### src/rtl/seq_det_counter.sv
// seq_det_counter: detects the ascending symbol run 1,2,...,LEN in a stream
// of SYM_W-bit symbols (one per enabled clock). A strict/relaxed mode input
// controls whether consecutive repeats of a symbol are tolerated. Each
// completed run produces a one-cycle registered pulse on ans and bumps an
// occurrence counter.
//
// Optional feature macro: SEQ_DET_SAT_EN
//   defined   -> cnt saturates at all-ones and ovf is a sticky overflow flag
//   undefined -> cnt wraps modulo 2^CNT_W and ovf is tied to 0
module seq_det_counter #(
    parameter int SYM_W = 2,
    parameter int LEN   = 3,
    parameter int CNT_W = 8
) (
    input  logic             clk,
    input  logic             reset,
    input  logic             en,
    input  logic             strict,
    input  logic [SYM_W-1:0] num,
    input  logic             clr,
    output logic             ans,
    output logic [CNT_W-1:0] cnt,
    output logic             ovf,
    output logic [SYM_W-1:0] stage
);

    // Widened copies so that stage+1 never wraps when compared with num.
    localparam logic [SYM_W:0]   LEN_X  = (SYM_W+1)'(LEN);
    localparam logic [SYM_W-1:0] LEN_S  = SYM_W'(LEN);
    localparam logic [SYM_W-1:0] LEN_M1 = SYM_W'(LEN - 1);
    localparam logic [SYM_W-1:0] ONE_S  = SYM_W'(1);

    logic [SYM_W-1:0] r_stage;
    logic             r_ans;
    logic [CNT_W-1:0] r_cnt;

    logic [SYM_W-1:0] w_stage_nxt;
    logic [SYM_W:0]   w_stage_x;
    logic [SYM_W:0]   w_num_x;
    logic             w_match;
    logic [CNT_W-1:0] w_cnt_nxt;

    assign w_stage_x = {1'b0, r_stage};
    assign w_num_x   = {1'b0, num};

    // A run completes when the stage just below LEN sees the symbol LEN.
    // A repeated LEN at stage LEN is not a new completion.
    assign w_match = en && (r_stage == LEN_M1) && (num == LEN_S);

    // Next match stage: advance on the successor symbol, hold on a relaxed
    // repeat, otherwise restart at 1 (if num is 1) or fall back to 0.
    always_comb begin
        // NOTE: default first so every path assigns the signal and no latch is inferred.
        w_stage_nxt = r_stage;
        if (en) begin
            if ((w_stage_x < LEN_X) && (w_num_x == w_stage_x + (SYM_W+1)'(1))) begin
                w_stage_nxt = r_stage + ONE_S;
            end else if (!strict && (r_stage != '0) && (num == r_stage)) begin
                w_stage_nxt = r_stage;
            end else if (num == ONE_S) begin
                w_stage_nxt = ONE_S;
            end else begin
                w_stage_nxt = '0;
            end
        end
    end

    // Stage register and registered completion pulse.
    always_ff @(posedge clk) begin
        // NOTE: non-blocking assignments for all state so every register samples pre-edge values.
        if (reset) begin
            r_stage <= '0;
            r_ans   <= 1'b0;
        end else begin
            r_stage <= w_stage_nxt;
            r_ans   <= w_match;
        end
    end

`ifdef SEQ_DET_SAT_EN
    logic r_ovf;
    logic w_ovf_nxt;

    // Counter next state: clear wins over increment (a match during clear
    // still counts); increments stop at all-ones and flag the lost match.
    always_comb begin
        w_cnt_nxt = r_cnt;
        w_ovf_nxt = r_ovf;
        if (clr) begin
            w_cnt_nxt = w_match ? CNT_W'(1) : '0;
            w_ovf_nxt = 1'b0;
        end else if (w_match) begin
            if (r_cnt == '1) begin
                w_ovf_nxt = 1'b1;
            end else begin
                w_cnt_nxt = r_cnt + CNT_W'(1);
            end
        end
    end

    // Counter and sticky overflow registers.
    always_ff @(posedge clk) begin
        if (reset) begin
            r_cnt <= '0;
            r_ovf <= 1'b0;
        end else begin
            r_cnt <= w_cnt_nxt;
            r_ovf <= w_ovf_nxt;
        end
    end

    assign ovf = r_ovf;
`else
    // Counter next state: clear wins over increment (a match during clear
    // still counts); increments wrap around.
    always_comb begin
        w_cnt_nxt = r_cnt;
        if (clr) begin
            w_cnt_nxt = w_match ? CNT_W'(1) : '0;
        end else if (w_match) begin
            w_cnt_nxt = r_cnt + CNT_W'(1);
        end
    end

    // Counter register.
    always_ff @(posedge clk) begin
        if (reset) begin
            r_cnt <= '0;
        end else begin
            r_cnt <= w_cnt_nxt;
        end
    end

    assign ovf = 1'b0;
`endif

    assign ans   = r_ans;
    assign cnt   = r_cnt;
    assign stage = r_stage;

endmodule
### config.mk
export PLATFORM = ihp-sg13g2
export DESIGN_NAME = seq_det_counter
export DESIGN_NICKNAME = d
export VERILOG_FILES = /design/src/rtl/seq_det_counter.sv
export SDC_FILE = /design/constraint.sdc
export NUM_CORES = 1
export LEC_CHECK = 0
export BUFFER_PORTS_ARGS = -buffer_cell sg13g2_buf_2
export CAP_MARGIN = 20
export CORE_AREA = 22 22 85 88
export DETAILED_ROUTE_END_ITERATION = 8
export DIE_AREA = 0 0 107 110
export PLACE_DENSITY = 0.44
export SYNTH_ARGS = -nofsm -noshare
export SYNTH_HDL_FRONTEND = slang
export SYNTH_SLANG_ARGS = --single-unit
### constraint.sdc
create_clock -name clk -period 1.94 [get_ports clk]
set_input_delay 0.097 -clock clk [delete_from_list [all_inputs] [get_ports clk]]
set_output_delay 0.097 -clock clk [all_outputs]
set_load 0.02 [all_outputs]
* Word-level counts from Yosys, hierarchy flattened
Cells that the tools add are included.
** Word-level totals
- Register bits :: 11
- Output and inout bits :: 12
- Logic and storage cells :: 28
** Operators by class
- Add/sub/neg operators :: 3
- Order comparisons :: 1
- Equality and inequality tests :: 6
- Muxes and demuxes :: 6
- Reduce and logical (&&, ||, !) cells :: 9
** Operator list (number)
- $mux W8 :: 2
- $add A8 B1 Y8 const B :: 1
- $logic_and A1 B1 Y1 :: 5
- $eq A2 B2 Y1 const B :: 2
- $mux W2 :: 2
- $reduce_bool A2 Y1 :: 2
- $add A2 B1 Y3 const B :: 1
- $eq A2 B3 Y1 :: 1
- $add A2 B1 Y2 const B :: 1
- $eq A2 B1 Y1 const B :: 1
- $eq A2 B2 Y1 :: 1
- $lt A2 B2 Y1 const B :: 1
- $mux W1 :: 2
- $ne A2 B2 Y1 const B :: 1
- $reduce_and A2 Y1 :: 1
- $logic_not A1 Y1 :: 1

* Depth between registers and ports, before layout
- Depth after elaboration :: 5
- Gate-level depth with buffers :: 5
- Depth with buffers taken out :: 4

* Worst setup path before layout
Ideal clock, no wire load.
- Path kind :: register to register
- Start point :: register r_stage[0], in the netlist stage[0]
- End point :: register r_cnt[5], in the netlist cnt[5]
- Arrival :: 0.817 ns
- Slack :: 1.001 ns
- Cell stages (with the launch flop) :: 5
- Path buffers :: 0
- Path through :: dfrbpq_1 > nand3b_1 > nor4_1 > xnor2_1 > nor2_1
** Between the ends
- Longest elaborated chain between the ends :: 4
** RTL lines
- start: declaration :: line 33 : logic [SYM_W-1:0] r_stage;
- start signal: assignment :: line 75 : r_stage <= w_stage_nxt;
- $eq A2 B2 Y1 :: line 48 : assign w_match = en && (r_stage == LEN_M1) && (num == LEN_S);
- $logic_and A1 B1 Y1 (2 in a row) :: line 48
- $reduce_bool A2 Y1 (no source line)
- end signal: assignment :: line 130 : r_cnt <= w_cnt_nxt;
- end: declaration :: line 35 : logic [CNT_W-1:0] r_cnt;
Every way passes these cells.
A chain may end at the register's enable or synchronous reset.

* Worst setup path in the final report
- Start point :: register r_stage[1], in the netlist stage[1]
- End point :: register r_cnt[3], in the netlist cnt[3]
The elaborated chain is that of the path after synthesis.

==> impl_table.tex <==
\begin{tabular}{lr}
\hline
Metric & Value \\
\hline
\multicolumn{2}{l}{\textbf{STA}} \\
\quad Final worst hold slack & about 0.075 ns \\
\quad Unrepaired setup endpoints after global routing & no \\
\quad Least-Margin Pin Slew & $\sim$0.23 ns \\
\quad Pins over their fanout limit & 0 \\
\quad Final critical-path share of the clock period & 0.5379 \\
\quad Post-layout minimum cycle time & between 1 and 1.5 ns \\
\quad Slew HR & 0.9097 \\
\quad Number of max-slew violations in the final report & 0 \\
\quad Count of final setup violators & 0 \\
\quad Sum of negative setup slack & 0 ns \\
\quad Worst clock skew on the final layout & between 0.001 and 0.0015 ns \\
\quad Number of hold violations in the final report & 0 \\
\quad Worst setup slack after layout & between 0.8 and 0.9 ns \\
\quad Upper clock frequency limit & roughly 0.96 GHz \\
\multicolumn{2}{l}{\textbf{Power and ir drop}} \\
\quad Worst voltage drop across the vdd grid & between 600 and 700 uV \\
\quad Share of power burned in combinational logic & 0.044 \\
\quad Leakage power & 170.4 nW \\
\quad Internal cell power & 0.3444 mW \\
\quad Net switching component of the power & 0.05946 mW \\
\quad Switching part of the total power & 0.1472 \\
\quad Share of total power in the clock network & 0.200 \\
\quad Ratio of total power to cell area & 312.3 mW/mm\^{}2 \\
\quad Portion of total power attributed to sequential cells & 0.756 \\
\multicolumn{2}{l}{\textbf{CTS}} \\
\quad H-Tree Level Count & 1 \\
\quad Clock tree from TritonCTS & done \\
\quad \# hold bufs at CTS & 0 \\
\quad Cells resized by post-CTS repair & 0 \\
\quad Cell at the root of the clock tree & sg13g2\_buf\_2 \\
\quad Post-CTS Setup Repair Bufs & 0 \\
\quad CTS buffer count & 3 \\
\quad Clock transition at path regs & 0.06 ns \\
\quad Number of clock sinks seen by CTS & 11 \\
\quad Bufs on Longest Clock Path & 2 \\
\quad Worst-Skew Late Latency & about 0.17 ns \\
\multicolumn{2}{l}{\textbf{Place}} \\
\quad Half-perimeter wire length of the detailed placement result & approximately 1600 microns \\
\quad \# port buffers & 17 \\
\quad Post-place setup slack & a little under 0.9 ns \\
\quad Placer congestion estimate & between 0.5 and 0.6 \\
\multicolumn{2}{l}{\textbf{Global routing}} \\
\quad Pin count of the biggest net entering global routing & 9 \\
\quad GRT Util Overall & 0.02489 \\
\quad Number of global-route vias before repair & between 400 and 500 \\
\quad Total gr overflow & 0 \\
\quad First-pass GRT wire length & around 3000 microns \\
\quad Number of antenna violations at the first check in global routing & 0 \\
\multicolumn{2}{l}{\textbf{Yosys}} \\
\quad Biggest area consumer among synthesized cells & sg13g2\_dfrbpq\_1 \\
\quad Post-synthesis instance area & $\sim$0.0010 sq mm \\
\quad Sequential-to-total area share from yosys stat & 0.5165 \\
\quad Synth Instances & 65 \\
\quad Register bit total from synthesis & 11 \\
\quad Mean Syn Cell Area & 16.05 sq um \\
\quad Most frequent cells after synthesis & sg13g2\_dfrbpq\_1 (11), sg13g2\_nor2\_1 (11), sg13g2\_xnor2\_1 (8) \\
\quad Number of distinct library cell variants in the gate-level netlist after synthesis & 21 \\
\quad Share of the synthesized area in the top cell type & 0.5165 \\
\quad Cells taking the most area after synthesis & sg13g2\_dfrbpq\_1 (52\%), sg13g2\_xnor2\_1 (11\%), sg13g2\_nor2\_1 (7.7\%) \\
\quad YS warnings & 1 \\
\quad Most common flop cell mapped by yosys & sg13g2\_dfrbpq\_1 \\
\multicolumn{2}{l}{\textbf{Setup path}} \\
\quad Arr. time, crit path & roughly 1.1 ns \\
\quad Crit-path max FO & 6 \\
\quad Critical R2R Capture & cnt[3] \\
\quad Kind of critical path & register to register \\
\quad Required time at the endpoint of the critical path & 2.00 ns \\
\quad Sequence of cells on the critical path & nand4\_1 > buf\_1 > nor3\_1 > xnor2\_1 > nor2\_1 \\
\quad Delay-heaviest family, CP & simple AND/OR/NAND/NOR gates \\
\quad Internal reg-to-reg setup slack & $\sim$0.9 ns \\
\quad Setup crit end kind & register \\
\quad CP bufs+invs & 1 \\
\quad Reg-to-reg critical path startpoint & stage[1] \\
\quad Critical path's largest stage delay & about 0.22 ns \\
\quad Worst r2r path cells & 5 \\
\quad Startpoint Class & register \\
\quad Launch point of the critical path & stage[1] \\
\quad Slowest stage cell, crit path & sg13g2\_dfrbpq\_1 \\
\multicolumn{2}{l}{\textbf{Layout}} \\
\quad Area delta synth->final & 24.00\% \\
\quad Nets & roughly 100 \\
\quad \# diodes & 0 \\
\quad Ratio of cells with drive above 1 in the final layout & 0.2105 \\
\multicolumn{2}{l}{\textbf{Floorplan}} \\
\quad Number of placement rows & 17 \\
\quad Number of well taps & 0 \\
\quad Die Width & around 110 microns \\
\quad I/O pin count & 19 \\
\quad Core Region & 0.004041 sq mm \\
\quad Die footprint & around 0.012 sq mm \\
\quad Vertical die dimension & between 100 and 150 microns \\
\quad Initial core utilization & 0.2582 \\
\multicolumn{2}{l}{\textbf{Min path}} \\
\quad Depth of the worst hold-timing path & 2 \\
\quad Worst Hold Launch & reset \\
\quad Type of the tightest min-delay check & primary input to register \\
\quad End point of the worst hold path & stage[0] \\
\multicolumn{2}{l}{\textbf{Detailed routing}} \\
\quad Routed vias & between 400 and 500 \\
\quad Via-per-instance ratio & $\sim$4.8 \\
\quad DRC errors left & 0 \\
\quad Final antenna-violating net count & 0 \\
\quad Wirelength per Cell & between 20 and 25 microns \\
\quad DRC violation total after the first TritonRoute iteration & 15 \\
\quad Sum of routed wire length over all layers & around 1900 microns \\
\quad First drt pass iteration count & 4 \\
\multicolumn{2}{l}{\textbf{Status}} \\
\quad Result of the run & completed \\
\multicolumn{2}{l}{\textbf{Job}} \\
\quad Max Cap Viol & 0 \\
\hline
\end{tabular}
[worst max-delay path by stage]
stage                     endpoint  depth (start not counted)
after global placement      cnt[3]                          5
after global routing        cnt[3]                          5
after floorplan             cnt[5]                          4
final                       cnt[3]                          5
after detailed placement    cnt[3]                          5
after CTS                   cnt[3]                          5
[cell usage in the layout, fill, tap and decap left out, drive strengths merged]
cell,count
nand4,3
o21ai,2
nand2b,2
a21oi,2
dfrbpq,11
nor4,2
tiehi,11
nor2,11
tielo,1
inv,7
and2,1
nor2b,1
xnor2,8
or2,1
mux2,1
buf,22
nor3,5
nand3,2
nand2,1
nand3b,1
[cells by family after synthesis]
group / synth area share
AOI/OAI and AO/OA: 0.03478
xor gates and xnor gates: 0.1113
buffers and inverters: 0.05391
DFF: 0.5165
muxes: 0.01739
other: 0.01391
and+or+nand+nor: 0.2522
[worst register-to-register path: stages (launching register included)]
cell and delay (ns):
sg13g2_dfrbpq_1 0.22, sg13g2_nand4_1 0.22, sg13g2_buf_1 0.17, sg13g2_nor3_1 0.15, sg13g2_xnor2_1 0.12, sg13g2_nor2_1 0.04
[power groups by stage]
stage / Clock (mW) / Sequential [mW] / Combinational (mW)
after floorplan: 0 / 0.312 / 0.00849
after global placement: 0 / 0.311 / 0.0177
after detailed placement: 0 / 0.311 / 0.0176
after CTS: 0.0874 / 0.305 / 0.0176
after global routing: 0.0932 / 0.304 / 0.0203
final: 0.0807 / 0.305 / 0.0178
[metal layers]
layer	part of all wire	global-route usage	routed length, microns
Metal5	0	0	0
Metal4	0.0062	0	12
Metal3	0.47	0.03949	906
Metal2	0.52	0.06250	1009
[registers in the layout (all words and copies together) (netlist names)]
signal  cells
cnt         8
ans         1
stage       2
[metrics by stage]
| step | area, sq um | power [mW] | utilization | instances |
|---|---|---|---|---|
| floorplan | 1116 | 0.3210 | - | 75 |
| global placement | 1261 | 0.3291 | 0.3121 | 91 |
| detailed placement | 1261 | 0.3290 | 0.3121 | 91 |
| CTS | 1294 | 0.4097 | 0.3202 | 95 |
| global route | 1294 | 0.4177 | 0.3202 | 95 |
| finish | 1294 | 0.4040 | 0.3202 | 95 |
[area by class of cell]
type	instances	area [sq um]
Clock buffer	3	27.22
Tie cell	12	87.09
Timing Repair Buffer	19	168.7
Sequential cell	11	538.9
Fill cell	291	2747
Clock inverter	1	5.443
Inverter	6	32.66
Multi-Input combinational cell	43	433.6
Note: power is estimated with default switching activity, not from simulation.
